$ cat src/rtl/dma_xfer_ctrl_if.sv
// Bus bundle for dma_xfer_ctrl: command, source read, destination write, buffer.
// The error pair exists only when DMA_XFER_CTRL_ERR_EN is defined.
interface dma_xfer_ctrl_if #(
    parameter int DATA_WIDTH = 32,
    parameter int ADDR_WIDTH = 32,
    parameter int LEN_WIDTH  = 16
);
    logic                  i_start;
    logic [ADDR_WIDTH-1:0] i_src_addr;
    logic [ADDR_WIDTH-1:0] i_dst_addr;
    logic [LEN_WIDTH-1:0]  i_len;
    logic                  o_busy;
    logic                  o_done;

    logic                  o_rd_req;
    logic [ADDR_WIDTH-1:0] o_rd_addr;
    logic                  i_rd_ready;
    logic                  i_rd_valid;
    logic [DATA_WIDTH-1:0] i_rd_data;

    logic                  o_wr_req;
    logic [ADDR_WIDTH-1:0] o_wr_addr;
    logic [DATA_WIDTH-1:0] o_wr_data;
    logic                  i_wr_ready;

    logic                  o_buf_rd0_wr1;
    logic                  o_buf_valid;
    logic [DATA_WIDTH-1:0] o_buf_data;
    logic                  i_buf_valid;
    logic [DATA_WIDTH-1:0] i_buf_data;

`ifdef DMA_XFER_CTRL_ERR_EN
    logic                  i_bus_err;
    logic                  o_err;
`endif

    modport master (
        input  i_start, i_src_addr, i_dst_addr, i_len,
        input  i_rd_ready, i_rd_valid, i_rd_data,
        input  i_wr_ready,
        input  i_buf_valid, i_buf_data,
        output o_busy, o_done,
        output o_rd_req, o_rd_addr,
        output o_wr_req, o_wr_addr, o_wr_data,
        output o_buf_rd0_wr1, o_buf_valid, o_buf_data
`ifdef DMA_XFER_CTRL_ERR_EN
        , input i_bus_err
        , output o_err
`endif
    );

    modport slave (
        output i_start, i_src_addr, i_dst_addr, i_len,
        output i_rd_ready, i_rd_valid, i_rd_data,
        output i_wr_ready,
        output i_buf_valid, i_buf_data,
        input  o_busy, o_done,
        input  o_rd_req, o_rd_addr,
        input  o_wr_req, o_wr_addr, o_wr_data,
        input  o_buf_rd0_wr1, o_buf_valid, o_buf_data
`ifdef DMA_XFER_CTRL_ERR_EN
        , output i_bus_err
        , input o_err
`endif
    );
endinterface

$ cat src/rtl/dma_xfer_ctrl.sv
// DMA transfer sequencer: bursts of up to DEPTH words through a staging buffer.
// Optional bus-error abort enabled by defining DMA_XFER_CTRL_ERR_EN.
module dma_xfer_ctrl #(
    parameter int DATA_WIDTH = 32,
    parameter int ADDR_WIDTH = 32,
    parameter int DEPTH      = 16,
    parameter int LEN_WIDTH  = 16
) (
    input logic             clk,
    input logic             rst,
    dma_xfer_ctrl_if.master bus
);
    localparam int CW = $clog2(DEPTH + 1);
    localparam logic [ADDR_WIDTH-1:0] STEP =
        ADDR_WIDTH'(DATA_WIDTH / 8);

    typedef enum logic [2:0] {
        IDLE,
        RD_REQ,
        RD_WAIT,
        BUF_WR,
        BUF_RD,
        BUF_WAIT,
        WR_REQ,
        DONE
    } state_t;

    state_t                state, state_d;
    logic [ADDR_WIDTH-1:0] src_ptr, src_d;
    logic [ADDR_WIDTH-1:0] dst_ptr, dst_d;
    logic [LEN_WIDTH-1:0]  remaining, rem_d;
    logic [CW-1:0]         burst, burst_d;
    logic [CW-1:0]         fill, fill_d;
    logic [CW-1:0]         drain, drain_d;
    logic [DATA_WIDTH-1:0] rd_data_d;
    logic [DATA_WIDTH-1:0] wr_data_d;
`ifdef DMA_XFER_CTRL_ERR_EN
    logic                  err_d;
`endif

    function automatic logic [CW-1:0] burst_len(
        input logic [LEN_WIDTH-1:0] n
    );
        return (n > LEN_WIDTH'(DEPTH)) ? CW'(DEPTH) : CW'(n);
    endfunction

    always_ff @(posedge clk or negedge rst) begin
        if (!rst) begin
            state     <= IDLE;
            src_ptr   <= '0;
            dst_ptr   <= '0;
            remaining <= '0;
            burst     <= '0;
            fill      <= '0;
            drain     <= '0;
        end else begin
            state     <= state_d;
            src_ptr   <= src_d;
            dst_ptr   <= dst_d;
            remaining <= rem_d;
            burst     <= burst_d;
            fill      <= fill_d;
            drain     <= drain_d;
        end
    end

    always_comb begin
        state_d   = state;
        src_d     = src_ptr;
        dst_d     = dst_ptr;
        rem_d     = remaining;
        burst_d   = burst;
        fill_d    = fill;
        drain_d   = drain;
        rd_data_d = bus.o_buf_data;
        wr_data_d = bus.o_wr_data;
`ifdef DMA_XFER_CTRL_ERR_EN
        err_d     = bus.o_err;
`endif
        unique case (state)
            IDLE: begin
                if (bus.i_start) begin
                    src_d   = bus.i_src_addr;
                    dst_d   = bus.i_dst_addr;
                    rem_d   = bus.i_len;
                    burst_d = burst_len(bus.i_len);
                    fill_d  = '0;
                    drain_d = '0;
`ifdef DMA_XFER_CTRL_ERR_EN
                    err_d   = 1'b0;
`endif
                    state_d = (bus.i_len == '0) ? DONE : RD_REQ;
                end
            end
            RD_REQ: begin
                if (bus.i_rd_ready) state_d = RD_WAIT;
            end
            RD_WAIT: begin
`ifdef DMA_XFER_CTRL_ERR_EN
                if (bus.i_bus_err) begin
                    err_d   = 1'b1;
                    state_d = DONE;
                end else
`endif
                if (bus.i_rd_valid) begin
                    rd_data_d = bus.i_rd_data;
                    state_d   = BUF_WR;
                end
            end
            BUF_WR: begin
                fill_d  = fill + CW'(1);
                src_d   = src_ptr + STEP;
                state_d = (fill_d == burst) ? BUF_RD : RD_REQ;
            end
            BUF_RD: begin
                state_d = BUF_WAIT;
            end
            BUF_WAIT: begin
                if (bus.i_buf_valid) begin
                    wr_data_d = bus.i_buf_data;
                    state_d   = WR_REQ;
                end
            end
            WR_REQ: begin
`ifdef DMA_XFER_CTRL_ERR_EN
                if (bus.i_bus_err) begin
                    err_d   = 1'b1;
                    state_d = DONE;
                end else
`endif
                if (bus.i_wr_ready) begin
                    dst_d   = dst_ptr + STEP;
                    drain_d = drain + CW'(1);
                    rem_d   = remaining - LEN_WIDTH'(1);
                    if (drain_d < burst) begin
                        state_d = BUF_RD;
                    end else if (rem_d == '0) begin
                        state_d = DONE;
                    end else begin
                        // next burst reuses the now-empty buffer
                        burst_d = burst_len(rem_d);
                        fill_d  = '0;
                        drain_d = '0;
                        state_d = RD_REQ;
                    end
                end
            end
            DONE: begin
                state_d = IDLE;
            end
            default: begin
                state_d = IDLE;
            end
        endcase
    end

    // outputs are registered from the next-state values
    always_ff @(posedge clk or negedge rst) begin
        if (!rst) begin
            bus.o_busy        <= 1'b0;
            bus.o_done        <= 1'b0;
            bus.o_rd_req      <= 1'b0;
            bus.o_rd_addr     <= '0;
            bus.o_wr_req      <= 1'b0;
            bus.o_wr_addr     <= '0;
            bus.o_wr_data     <= '0;
            bus.o_buf_rd0_wr1 <= 1'b0;
            bus.o_buf_valid   <= 1'b0;
            bus.o_buf_data    <= '0;
`ifdef DMA_XFER_CTRL_ERR_EN
            bus.o_err         <= 1'b0;
`endif
        end else begin
            bus.o_busy        <= (state_d != IDLE) &&
                                 (state_d != DONE);
            bus.o_done        <= (state_d == DONE);
            bus.o_rd_req      <= (state_d == RD_REQ);
            bus.o_rd_addr     <= src_d;
            bus.o_wr_req      <= (state_d == WR_REQ);
            bus.o_wr_addr     <= dst_d;
            bus.o_wr_data     <= wr_data_d;
            bus.o_buf_rd0_wr1 <= (state_d == BUF_WR);
            bus.o_buf_valid   <= (state_d == BUF_WR) ||
                                 (state_d == BUF_RD);
            bus.o_buf_data    <= rd_data_d;
`ifdef DMA_XFER_CTRL_ERR_EN
            bus.o_err         <= err_d;
`endif
        end
    end
endmodule

$ cat src/flat_wrapper.sv
// flat-port wrapper written by rule: the top's interface ports become plain ports
module dma_xfer_ctrl_flat 
#(
    parameter int DATA_WIDTH = 32,
    parameter int ADDR_WIDTH = 32,
    parameter int DEPTH      = 16,
    parameter int LEN_WIDTH  = 16
)
  (clk, rst, bus_i_start, bus_i_src_addr, bus_i_dst_addr, bus_i_len, bus_i_rd_ready, bus_i_rd_valid, bus_i_rd_data, bus_i_wr_ready, bus_i_buf_valid, bus_i_buf_data, bus_o_busy, bus_o_done, bus_o_rd_req, bus_o_rd_addr, bus_o_wr_req, bus_o_wr_addr, bus_o_wr_data, bus_o_buf_rd0_wr1, bus_o_buf_valid, bus_o_buf_data);
  dma_xfer_ctrl_if #(.DATA_WIDTH(DATA_WIDTH), .ADDR_WIDTH(ADDR_WIDTH), .LEN_WIDTH(LEN_WIDTH)) bus_i ();
  input logic clk;
  input logic rst;
  input wire logic [$bits(bus_i.i_start)-1:0] bus_i_start;
  input wire logic [$bits(bus_i.i_src_addr)-1:0] bus_i_src_addr;
  input wire logic [$bits(bus_i.i_dst_addr)-1:0] bus_i_dst_addr;
  input wire logic [$bits(bus_i.i_len)-1:0] bus_i_len;
  input wire logic [$bits(bus_i.i_rd_ready)-1:0] bus_i_rd_ready;
  input wire logic [$bits(bus_i.i_rd_valid)-1:0] bus_i_rd_valid;
  input wire logic [$bits(bus_i.i_rd_data)-1:0] bus_i_rd_data;
  input wire logic [$bits(bus_i.i_wr_ready)-1:0] bus_i_wr_ready;
  input wire logic [$bits(bus_i.i_buf_valid)-1:0] bus_i_buf_valid;
  input wire logic [$bits(bus_i.i_buf_data)-1:0] bus_i_buf_data;
  output wire logic [$bits(bus_i.o_busy)-1:0] bus_o_busy;
  output wire logic [$bits(bus_i.o_done)-1:0] bus_o_done;
  output wire logic [$bits(bus_i.o_rd_req)-1:0] bus_o_rd_req;
  output wire logic [$bits(bus_i.o_rd_addr)-1:0] bus_o_rd_addr;
  output wire logic [$bits(bus_i.o_wr_req)-1:0] bus_o_wr_req;
  output wire logic [$bits(bus_i.o_wr_addr)-1:0] bus_o_wr_addr;
  output wire logic [$bits(bus_i.o_wr_data)-1:0] bus_o_wr_data;
  output wire logic [$bits(bus_i.o_buf_rd0_wr1)-1:0] bus_o_buf_rd0_wr1;
  output wire logic [$bits(bus_i.o_buf_valid)-1:0] bus_o_buf_valid;
  output wire logic [$bits(bus_i.o_buf_data)-1:0] bus_o_buf_data;
  assign bus_i.i_start = bus_i_start;
  assign bus_i.i_src_addr = bus_i_src_addr;
  assign bus_i.i_dst_addr = bus_i_dst_addr;
  assign bus_i.i_len = bus_i_len;
  assign bus_i.i_rd_ready = bus_i_rd_ready;
  assign bus_i.i_rd_valid = bus_i_rd_valid;
  assign bus_i.i_rd_data = bus_i_rd_data;
  assign bus_i.i_wr_ready = bus_i_wr_ready;
  assign bus_i.i_buf_valid = bus_i_buf_valid;
  assign bus_i.i_buf_data = bus_i_buf_data;
  assign bus_o_busy = bus_i.o_busy;
  assign bus_o_done = bus_i.o_done;
  assign bus_o_rd_req = bus_i.o_rd_req;
  assign bus_o_rd_addr = bus_i.o_rd_addr;
  assign bus_o_wr_req = bus_i.o_wr_req;
  assign bus_o_wr_addr = bus_i.o_wr_addr;
  assign bus_o_wr_data = bus_i.o_wr_data;
  assign bus_o_buf_rd0_wr1 = bus_i.o_buf_rd0_wr1;
  assign bus_o_buf_valid = bus_i.o_buf_valid;
  assign bus_o_buf_data = bus_i.o_buf_data;
  dma_xfer_ctrl #(.DATA_WIDTH(DATA_WIDTH), .ADDR_WIDTH(ADDR_WIDTH), .DEPTH(DEPTH), .LEN_WIDTH(LEN_WIDTH)) u_core (.clk(clk), .rst(rst), .bus(bus_i));
endmodule
$ cat config.mk
export PLATFORM = asap7
export DESIGN_NAME = dma_xfer_ctrl_flat
export DESIGN_NICKNAME = d
export VERILOG_FILES = /design/src/rtl/dma_xfer_ctrl_if.sv /design/src/rtl/dma_xfer_ctrl.sv /design/src/flat_wrapper.sv
export SDC_FILE = /design/constraint.sdc
export NUM_CORES = 1
export LEC_CHECK = 0
export BUFFER_PORTS_ARGS = -buffer_cell BUFx2_ASAP7_75t_R
export CORE_MARGIN = 1.5
export CORE_UTILIZATION = 35
export CORNER = TC
export DETAILED_ROUTE_END_ITERATION = 10
export GPL_TIMING_DRIVEN = 0
export SYNTH_ARGS = -nofsm -noshare
export SYNTH_HDL_FRONTEND = slang
export SYNTH_SLANG_ARGS = --single-unit
$ cat constraint.sdc
# times in ps, capacitances in fF
create_clock -name clk -period 712 [get_ports clk]
set_input_delay 35.6 -clock clk [delete_from_list [all_inputs] [get_ports clk]]
set_output_delay 35.6 -clock clk [all_outputs]
set_load 1 [all_outputs]
**Word-level counts from Yosys, hierarchy flattened**

Index checks and enable logic that the tools add are counted.

- Add/sub/neg operators: 5
- Multipliers: 0
- Div/mod/pow operators: 0
- $lt $le $gt $ge: 3
- Equality and inequality tests: 18
- Shift operators: 0
- Multiplexer cells: 34
- Bitwise gates (word level): 0
- Reductions and logical operators: 15

Operator list:

| cell | number |
|---|---|
| $pmux W32 S2 | 2 |
| $mux W32 | 3 |
| $mux W5 | 13 |
| $add A32 B3 Y32 const B | 2 |
| $gt A16 B5 Y1 const B | 2 |
| $logic_not A16 Y1 | 2 |
| $mux W16 | 2 |
| $pmux W16 S2 | 1 |
| $mux W3 | 9 |
| $pmux W3 S8 | 1 |
| $eq A3 B3 Y1 const B | 7 |
| $pmux W5 S2 | 2 |
| $sub A16 B1 Y16 const B | 1 |
| $pmux W5 S3 | 1 |
| $add A5 B1 Y5 const B | 2 |
| $reduce_and A5 Y1 | 2 |
| $eq A3 B2 Y1 const B | 3 |
| $ne A2 B2 Y1 const B | 4 |
| $eq A3 B1 Y1 const B | 2 |
| $reduce_and A2 Y1 | 3 |
| $reduce_bool A3 Y1 | 2 |
| $eq A5 B5 Y1 | 1 |
| $lt A5 B5 Y1 | 1 |
| $reduce_bool A2 Y1 | 2 |
| 5 further kinds | 5 |

- Flip-flop bits (word level): 168
- Bits in latches: 0
- Bits in writable memories: 0
- Bits in read-only memories: 0
- Input port bits: 151
- Logic and storage cells: 90
- Memories: 0

**Depth between registers and ports, before layout**

Gate-level depths: netlist of run 1.

- Depth after elaboration: 8
- Gate-level depth with buffers: 11
- Depth with buffers taken out: 9

**Worst setup path after synthesis of run 1**

OpenSTA, ideal clock, no wires.

- Kind: register to register
- Start point: reg u_core.dst_ptr[2]
- End point: reg u_core.dst_ptr[28]
- Library setup time: 8.7 ps
- Arrival time: 418.8 ps
- Setup slack: 284.5 ps
- Stages on the path, launching flop included: 9
- Clock period less this slack: 427.5 ps
- Path through: DFFASRHQNx1 -> OR4x1 -> OR5x1 -> OR5x1 -> OR3x2 -> OR3x1 -> OR3x1 -> AND2x2 -> OA222x2

- Longest elaborated chain between the ends: 3

RTL lines:

| element | RTL line | source |
|---|---|---|
| start, declared | dma_xfer_ctrl.sv:30 | `logic [ADDR_WIDTH-1:0] dst_ptr, dst_d;` |
| start signal, assigned | dma_xfer_ctrl.sv:59 | `dst_ptr <= dst_d;` |
| $add A32 B3 Y32 | dma_xfer_ctrl.sv:132 | `dst_d = dst_ptr + STEP;` |
| $mux W32 | dma_xfer_ctrl.sv:131 | `if (bus.i_wr_ready) begin` |
| $pmux W32 S2 | dma_xfer_ctrl.sv:80 | `unique case (state)` |

Every way passes these cells. The select of a mux whose other input is x is not followed.
A chain may end at the register's enable or synchronous reset.

**Final worst setup path of run 1**

Ends and elaborated chain as after synthesis.

==> results.py, run 1 <==
metrics = {
    "yosys": {
        "synthesis.area_um2": 141,
        "syn_inst": 1040,
        "synth.largest_area_cell": "DFFASRHQNx1",
        "yosys.area.top_type_share": 0.453,
        "yosysSeqAreaShare": 0.453,
        "yosys.area_share.simple": 0.178,
        "ys_ff_latch": 168,
        "post_synth_xor_area_fraction": 0.0228,
        "synth_compound_area_frac": 0.257,
        "syn_area_per_cell_um2": 0.135,
        "ys_top_cells_by_area": "DFFASRHQNx1 45%, AO21x1 9.8%, INVx1 5.6%, NOR2x1 4.7%, BUFx2 3.3%",
        "ys.flop_type": "DFFASRHQNx1",
        "synth_cell_type_count": 37,
        "synth_fa_ha_area_frac": 0,
        "synth_comb_area_leader": "compound AO/OA/AOI/OAI gates",
        "yosysWarnings": 1,
        "synthArstFlopShare": 1.00,
    },
    "worst_hold_path": {
        "hp-start": "bus_i_wr_ready",
        "hold_depth": 3,
        "whs_endpoint": "u_core.dst_ptr[27]",
        "min_path_type": "input pin to flip-flop",
    },
    "timing": {
        "setup_violations": 0,
        "skew_ps": 11.9,
        "rsz0062_at_grt": "no",
        "slew_headroom": 0.335,
        "period_needed_ps": 461,
        "slew_violations": 0,
        "worst_pin_slew_ps": 213,
        "worst_slack_ps": 251,
        "fin_tns_setup_ps": 0,
        "fin_crit_sh": 0.648,
        "hold_viol": 0,
        "max_freq_mhz": 2170,
    },
    "cts": {
        "cts_tree": "built",
        "clk_pin_slew_ps": 17,
        "postCtsSetupRepairBufs": 0,
        "ctsHtreeMaxLevel": 4,
        "root_buffer": "BUFx4",
        "cts_hold_buf": 335,
        "cts_buffers": 17,
        "cts.sinks": 168,
        "cts_max_path_buffers": 2,
        "worstSkewPairLatency_ps": 95,
        "cts_resized": 0,
    },
    "grt": {
        "grt_first_pass_wirelength_um": 6740,
        "grt_max_degree": 66,
        "overflow": 0,
        "grt_pass1_vias": 12500,
        "grt.total_usage": 0.0990,
    },
    "cells_and_area": {
        "nNetsFinal": 2040,
        "final_util": 0.524,
        "drive_gt1_frac": 0.470,
        "layout_commonest_cell": "BUFx2",
        "nFillCells": 2096,
        "final_area_um2": 207,
        "layout_common_cells": "724 x BUFx2, 179 x INVx1, 168 x DFFASRHQNx1, 168 x TIEHIx1, 158 x AO21x1",
        "antenna_cells": 0,
        "area_delta_synth_final_pct": 47.1,
    },
    "setup_path": {
        "crit_type": "flip-flop to flip-flop",
        "crit_path_max_incr_delay_ps": 78,
        "r2r_end": "u_core.dst_ptr[28]",
        "arrival_ps": 552,
        "worstReg2RegStart": "u_core.dst_ptr[2]",
        "critPathLaunch": "u_core.dst_ptr[2]",
        "rr_worst_depth": 8,
        "ff2ff_setup_slack_ps": 251,
        "critPathLaunchType": "flip-flop",
        "crit_path_top_delay_cell": "DFFASRHQNx1",
        "end_kind": "flip-flop",
        "cp_cell_sequence": "OR4x1 > OR5x1 > OR5x1 > OR3x2 > OR3x1 > OR3x1 > AND2x2 > OA222x2",
        "crit_fanout": 7,
        "required_ps": 803,
    },
    "placed_design": {
        "pre_cts_slack_ps": 256,
        "routabilityCongestion": 0.548,
        "port_buffers": 284,
        "placed_area_um2": 174,
        "dp_hpwl_um": 3170,
    },
    "drt": {
        "viasPerCell": 6.57,
        "vias": 13500,
        "first_pass_iters": 4,
        "ant_nets": 0,
        "m3_length_um": 2130,
        "wl_per_cell_um": 2.16,
        "route.layer.m2.wl_um": 1640,
        "routed_wl_um": 4420,
        "drtIter0Drc": 290,
        "route.detailed.drc": 0,
        "wl_m4_um": 486,
    },
    "power": {
        "power.density_nw_per_um2": 6800,
        "p_leak_uw": 0.161,
        "vdd_drop_max_uv": 2360,
        "power.total_uw": 1410,
    },
    "status": {
        "outcome": "completed",
    },
    "die": {
        "io_pins": 285,
        "die_h_um": 23.0,
        "start_util": 0.356,
        "coreArea_um2": 395,
        "die_x_um": 23.0,
        "fp-row-count": 73,
        "dieArea_um2": 531,
    },
    "flow_run": {
        "maxCapViolations": 0,
    },
}
[cell type report]
| class | count | area (µm²) | share of cell area |
|---|---|---|---|
| inverters | 179 | 7.83 | 0.0378 |
| clock buffers | 26 | 5.04 | 0.0244 |
| well taps | 146 | 4.26 | 0.0206 |
| multi-input cells | 628 | 64.4 | 0.311 |
| plain buffers | 64 | 4.68 | 0.0226 |
| clock inverters | 6 | 0.554 | 0.00268 |
| repair buffers | 663 | 49.1 | 0.237 |
| flip-flops and latches | 168 | 63.7 | 0.308 |
| tie cells | 168 | 7.35 | 0.0355 |
[report_power, final]
part | internal, µW | switching (µW) | total [µW]
sequential | 403 | 103 | 506
combinational | 342 | 298 | 640
clock | 150 | 111 | 261
[cell families after synthesis]
family | Yosys count
simple gates | 270
buf+inv | 243
xor+xnor | 20
other cells | 1
flops | 168
compound gates | 338
[metrics by stage]
stage | hold slack [ps] | std cells
final | 6.33 | 2048
after floorplan | 14.4 | 1207
after detailed placement | 53.4 | 1639
after CTS | -13.7 | 2006
after global routing | 0.242 | 2048
after global placement | 59.8 | 1637
[metal layers]
layer,up-vias,global-route usage,share of wire
M3,935,0.198,0.48
M5,4,0.0276,0.038
M2,7281,0.230,0.37
M7,-,0,0
M1,5067,-,-
M6,0,0,0
M4,171,0.0276,0.11
[synth_stat cells, types with 2 or more instances]
cell	n
AND3x1	29
BUFx2	63
NOR3x1	3
NOR2x1	75
AOI211x1	2
AND2x2	21
OA21x2	43
AO22x1	9
AND4x1	12
OA22x2	2
XOR2x2	8
OAI22x1	13
AO221x1	7
OR2x2	23
OAI21x1	31
OR4x1	22
AOI22x1	15
AND5x1	7
OA211x2	15
NAND2x1	28
AO21x1	158
NAND3x1	3
OA222x2	5
OR3x1	38
OR5x1	8
AO32x1	17
INVx1	179
XNOR2x2	12
DFFASRHQNx1	168
AOI21x1	17
[critical path: cells and delay by family, from the launching register on]
kind,cells,cell delay (ps)
compound gates,1,28
flops,1,78
simple gates,7,348
[sequential cells by signal, summed over array words and instances (netlist names)]
name,flops
u_core.bus.o_buf_rd0_wr1,1
u_core.bus.o_wr_data,32
u_core.bus.o_busy,1
u_core.remaining,16
u_core.bus.o_wr_req,1
u_core.bus.o_buf_valid,1
u_core.dst_ptr,32
u_core.bus.o_buf_data,32
u_core.fill,5
u_core.drain,5
u_core.bus.o_rd_req,1
u_core.bus.o_done,1
u_core.state,3
u_core.src_ptr,32
u_core.burst,5
[worst max-delay path by stage]
stage,depth (start not counted),slack [ps],endpoint
CTS,8,255,u_core.dst_ptr[28]
detailed placement,8,256,u_core.dst_ptr[28]
global placement,8,259,u_core.dst_ptr[28]
global route,8,240,u_core.dst_ptr[28]
floorplan,8,284,u_core.dst_ptr[28]
finish,8,251,u_core.dst_ptr[28]
No activity file was read; power rests on OpenSTA's default activity.
==> run 2: changes to the inputs <==
ABC_AREA = 1   (was default)
clock period = 481 ps   (was 712 ps; I/O delays follow)
==> results.py, run 2 <==
metrics = {
    "die": {
        "io_pins": 285,
        "die_h_um": 23.5,
        "coreArea_um2": 413,
        "fp-row-count": 75,
        "dieArea_um2": 550,
        "die_x_um": 23.5,
        "start_util": 0.354,
    },
    "drt": {
        "drtIter0Drc": 311,
        "viasPerCell": 6.37,
        "ant_nets": 0,
        "routed_wl_um": 4360,
        "vias": 13800,
        "route.detailed.drc": 0,
        "first_pass_iters": 4,
        "wl_per_cell_um": 2.01,
    },
    "setup_path": {
        "crit_fanout": 10,
        "end_kind": "flip-flop",
        "required_ps": 563,
        "rr_worst_depth": 10,
        "arrival_ps": 531,
        "crit_type": "flip-flop to flip-flop",
        "critPathLaunchType": "flip-flop",
    },
    "cells_and_area": {
        "nNetsFinal": 2156,
        "layout_common_cells": "758 x BUFx2, 195 x INVx1, 168 x DFFASRHQNx1, 168 x TIEHIx1, 139 x AO21x1",
        "drive_gt1_frac": 0.446,
        "stdcell_count": 2167,
        "layout_commonest_cell": "BUFx2",
        "area_delta_synth_final_pct": 48.0,
        "antenna_cells": 0,
        "nFillCells": 2117,
    },
    "yosys": {
        "synthArstFlopShare": 1.00,
        "synth_cell_type_count": 36,
        "ys.flop_type": "DFFASRHQNx1",
        "post-synth-top-count-cell": "INVx1",
        "synth_top_cells_by_count": "195 x INVx1, 168 x DFFASRHQNx1, 139 x AO21x1",
        "synthesis.area_um2": 146,
        "yosysSeqAreaShare": 0.435,
        "syn_area_per_cell_um2": 0.132,
        "ys_top_cells_by_area": "DFFASRHQNx1 44%, AO21x1 8.3%, NOR2x1 6.0%, INVx1 5.8%, NAND2x1 5.2%",
        "ys_ff_latch": 168,
        "yosysWarnings": 1,
        "yosys.area.top_type_share": 0.435,
        "syn_inst": 1105,
        "synth.largest_area_cell": "DFFASRHQNx1",
    },
    "cts": {
        "worstSkewPairLatency_ps": 91,
        "postCtsSetupRepairBufs": 0,
        "ctsHtreeMaxLevel": 4,
        "cts_resized": 0,
        "cts_max_path_buffers": 2,
        "cts_buffers": 17,
        "root_buffer": "BUFx4",
        "cts_tree": "built",
        "cts.sinks": 168,
        "clk_pin_slew_ps": 20,
    },
    "worst_hold_path": {
        "hold_depth": 6,
        "min_path_type": "input pin to flip-flop",
    },
    "grt": {
        "overflow": 0,
        "grt_pass1_vias": 12500,
        "grt_first_pass_wirelength_um": 6700,
        "grt_max_degree": 63,
        "grt.total_usage": 0.0938,
    },
    "power": {
        "vdd_drop_max_uv": 3350,
        "p_leak_uw": 0.159,
        "power.density_nw_per_um2": 11400,
    },
    "timing": {
        "slew_headroom": 0.254,
        "worst_pin_slew_ps": 239,
        "rsz0062_at_grt": "no",
        "slew_violations": 0,
        "skew_ps": 7.56,
        "max_freq_mhz": 2220,
        "fin_crit_sh": 0.934,
        "period_needed_ps": 449,
        "hold_viol": 0,
        "fin_tns_setup_ps": 0,
        "setup_violations": 0,
    },
    "placed_design": {
        "dp_hpwl_um": 3140,
        "port_buffers": 284,
        "routabilityCongestion": 0.568,
        "dpl.cell_count": 1708,
    },
    "flow_run": {
        "maxCapViolations": 0,
    },
    "status": {
        "outcome": "completed",
    },
}
-- run 2: cell types whose count changed after synthesis, moves of 20 or more --
| cell | change |
|---|---|
| OR3x1 | -28 |
| OR2x2 | -20 |
| NOR2x1 | +26 |
| AOI21x1 | +29 |
| NAND2x1 | +59 |
| AND3x1 | +42 |
-- run 2: repair_timing --
| item | CTS | global route |
|---|---|---|
| setup endpoints to repair | 0 | 0 |
| endpoints found under the hold margin | 227 | 49 |
| hold buffers | 352 | 76 |
-- run 2: area by class of cell --
class,instances,area (µm²),share of cell area
Buffer,51,3.85,0.0178
Inverter,197,8.65,0.0399
Tap cell,150,4.37,0.0202
Sequential cell,168,63.7,0.294
Timing Repair Buffer,714,52.8,0.244
Clock inverter,12,2.16,0.00996
Tie cell,168,7.35,0.0339
Clock buffer,19,3.65,0.0168
Multi-Input combinational cell,688,70.2,0.324
-- run 2: power by group --
part	total (µW)	switching, µW	internal [µW]
logic	1310	674	633
clock network	355	183	173
registers	803	143	660
-- run 2: final timing paths --
check / from / endpoint / slack [ps]
max in group asynchronous: rst / u_core.dst_ptr[10] / 360
worst min register to register: u_core.src_ptr[14] / u_core.src_ptr[14] / 57
worst max register to register: u_core.state[1] / u_core.dst_ptr[29] / 32
worst min-delay path: bus_i_dst_addr[5] / u_core.dst_ptr[5] / 4
min in group asynchronous: rst / u_core.bus.o_wr_data[0] / 17
worst max-delay path: u_core.state[1] / u_core.dst_ptr[29] / 32
-- run 2: critical path: stages (launching register included) --
cell and delay (ps):
DFFASRHQNx1 80, INVx1 35, AND3x1 49, AND2x2 29
BUFx3 30, NOR2x1 45, BUFx2 53, BUFx2 52
NAND2x1 26, OAI21x1 14, BUFx2 20
-- run 2: stage by stage --
stage | setup WS (ps) | cell area [µm²] | power, µW | util | hold WS [ps]
2_1_floorplan | 92.1 | 154 | 1630 | - | 2.89
4_1_cts | 34.1 | 211 | 2450 | 0.511 | -29.3
3_3_place_gp | 48.8 | 179 | 1960 | 0.433 | 49.2
3_5_place_dp | 46.7 | 180 | 1970 | 0.435 | 36.3
6_report | 31.5 | 217 | 2470 | 0.524 | 4.25
5_1_grt | 13.6 | 217 | 2560 | 0.524 | 0.171
-- run 2: cell families after synthesis --
family,Yosys count,share of synthesized area
other,1,0.000299
xor gates and xnor gates,23,0.0252
and+or+nand+nor,340,0.219
AOI/OAI and AO/OA,325,0.235
buffers and inverters,248,0.0854
DFF,168,0.435
-- run 2: layer usage --
| metal | routed length, µm | vias to the layer above | global-route usage |
|---|---|---|---|
| M7 | 0 | - | 0 |
| M1 | - | 5249 | - |
| M4 | 439 | 178 | 0.0273 |
| M3 | 2130 | 893 | 0.189 |
| M5 | 184 | 0 | 0.0288 |
| M6 | 0 | 0 | 0 |
| M2 | 1600 | 7483 | 0.214 |
==> run 3: changes to the inputs <==
clock period = 540 ps   (was 481 ps; I/O delays follow)
==> results.py, run 3 (synthesis results as in run 2) <==
metrics = {
    "status": {
        "outcome": "completed",
    },
    "drt": {
        "wl_per_cell_um": 2.02,
        "wl_m4_um": 420,
        "ant_nets": 0,
        "route.layer.m2.wl_um": 1600,
        "viasPerCell": 6.39,
        "m3_length_um": 2070,
        "vias": 13600,
        "first_pass_iters": 4,
        "drtIter0Drc": 265,
        "route.detailed.drc": 0,
        "routed_wl_um": 4280,
    },
    "power": {
        "vdd_drop_max_uv": 3120,
        "p_leak_uw": 0.155,
        "power.density_nw_per_um2": 10200,
        "power.total_uw": 2180,
    },
    "timing": {
        "fin_crit_sh": 0.832,
        "slew_violations": 0,
        "setup_violations": 0,
        "slew_headroom": 0.246,
        "fin_hold_ws_ps": 5.39,
        "hold_viol": 0,
        "period_needed_ps": 449,
        "skew_ps": 7.36,
        "worst_pin_slew_ps": 241,
        "rsz0062_at_grt": "no",
        "fin_tns_setup_ps": 0,
        "max_freq_mhz": 2230,
    },
    "cells_and_area": {
        "layout_common_cells": "715 x BUFx2, 195 x INVx1, 168 x DFFASRHQNx1, 168 x TIEHIx1, 139 x AO21x1",
        "area_delta_synth_final_pct": 45.9,
        "drive_gt1_frac": 0.434,
        "nNetsFinal": 2113,
        "layout_commonest_cell": "BUFx2",
        "antenna_cells": 0,
    },
    "cts": {
        "cts_max_path_buffers": 2,
        "cts_buffers": 17,
        "root_buffer": "BUFx4",
        "ctsHtreeMaxLevel": 4,
        "cts_tree": "built",
        "worstSkewPairLatency_ps": 91,
        "clk_pin_slew_ps": 20,
        "cts.sinks": 168,
        "cts_resized": 0,
    },
    "grt": {
        "overflow": 0,
        "grt_pass1_vias": 12500,
        "grt_max_degree": 63,
        "grt.total_usage": 0.0932,
        "grt_first_pass_wirelength_um": 6670,
    },
    "die": {
        "start_util": 0.354,
        "coreArea_um2": 413,
        "fp-row-count": 75,
        "die_x_um": 23.5,
        "io_pins": 285,
        "dieArea_um2": 550,
        "die_h_um": 23.5,
    },
    "placed_design": {
        "port_buffers": 284,
        "routabilityCongestion": 0.568,
        "dp_hpwl_um": 3140,
    },
    "worst_hold_path": {
        "min_path_type": "input pin to flip-flop",
    },
    "setup_path": {
        "crit_type": "flip-flop to flip-flop",
        "end_kind": "flip-flop",
        "arrival_ps": 515,
        "critPathLaunchType": "flip-flop",
        "crit_fanout": 10,
        "required_ps": 606,
    },
    "flow_run": {
        "maxCapViolations": 0,
    },
}
-- run 3: area by class of cell --
type,instances,area [µm²]
fillers,2126,200
multi-input cells,688,70.2
well taps,150,4.37
flip-flops and latches,168,63.7
clock inverters,12,2.16
inverters,197,8.65
plain buffers,51,3.85
clock buffers,19,3.65
tie cells,168,7.35
repair buffers,671,49.7
-- run 3: timing repair --
item                      CTS  global route
hold buffers              350            35
hold endpoints to repair  208            27
setup buffers               0             0
-- run 3: through the flow --
step / instance area (µm²) / utilization / cells / setup WS, ps
2_1_floorplan: 154 / - / 1272 / 151
3_3_place_gp: 179 / 0.433 / 1706 / 108
3_5_place_dp: 180 / 0.435 / 1708 / 106
4_1_cts: 211 / 0.511 / 2089 / 93.1
5_1_grt: 214 / 0.517 / 2124 / 74.3
6_report: 214 / 0.517 / 2124 / 90.6
-- run 3: per-layer routing --
metal  GRT usage  vias up  part of all wire
M1             -     5163                 -
M3         0.187      889              0.48
M6             0        0                 0
M5        0.0299        0             0.043
M4        0.0264      171             0.098
M2         0.214     7352              0.37
M7             0        -                 0
-- run 3: final timing paths --
check	depth (start not counted)	slack, ps	end	startpoint
max in group asynchronous	7	415	u_core.dst_ptr[9]	rst
min in group asynchronous	6	20	u_core.bus.o_wr_data[0]	rst
worst max register to register	10	91	u_core.dst_ptr[16]	u_core.state[1]
worst min-delay path	6	5	u_core.dst_ptr[4]	bus_i_dst_addr[4]
worst max-delay path	10	91	u_core.dst_ptr[16]	u_core.state[1]
worst min register to register	1	57	u_core.src_ptr[14]	u_core.src_ptr[14]
-- run 3: critical path: stages, from the launching register on --
cell	delay [ps]
DFFASRHQNx1	80
INVx1	35
AND3x1	49
AND2x2	29
BUFx3	30
NOR2x1	46
INVx2	44
BUFx2	53
OAI21x1	18
BUFx2	23
OAI22x1	12
-- run 3: where the power goes --
| part | internal, µW | switching, µW |
|---|---|---|
| Combinational | 552 | 594 |
| Sequential | 588 | 127 |
| Clock | 154 | 163 |
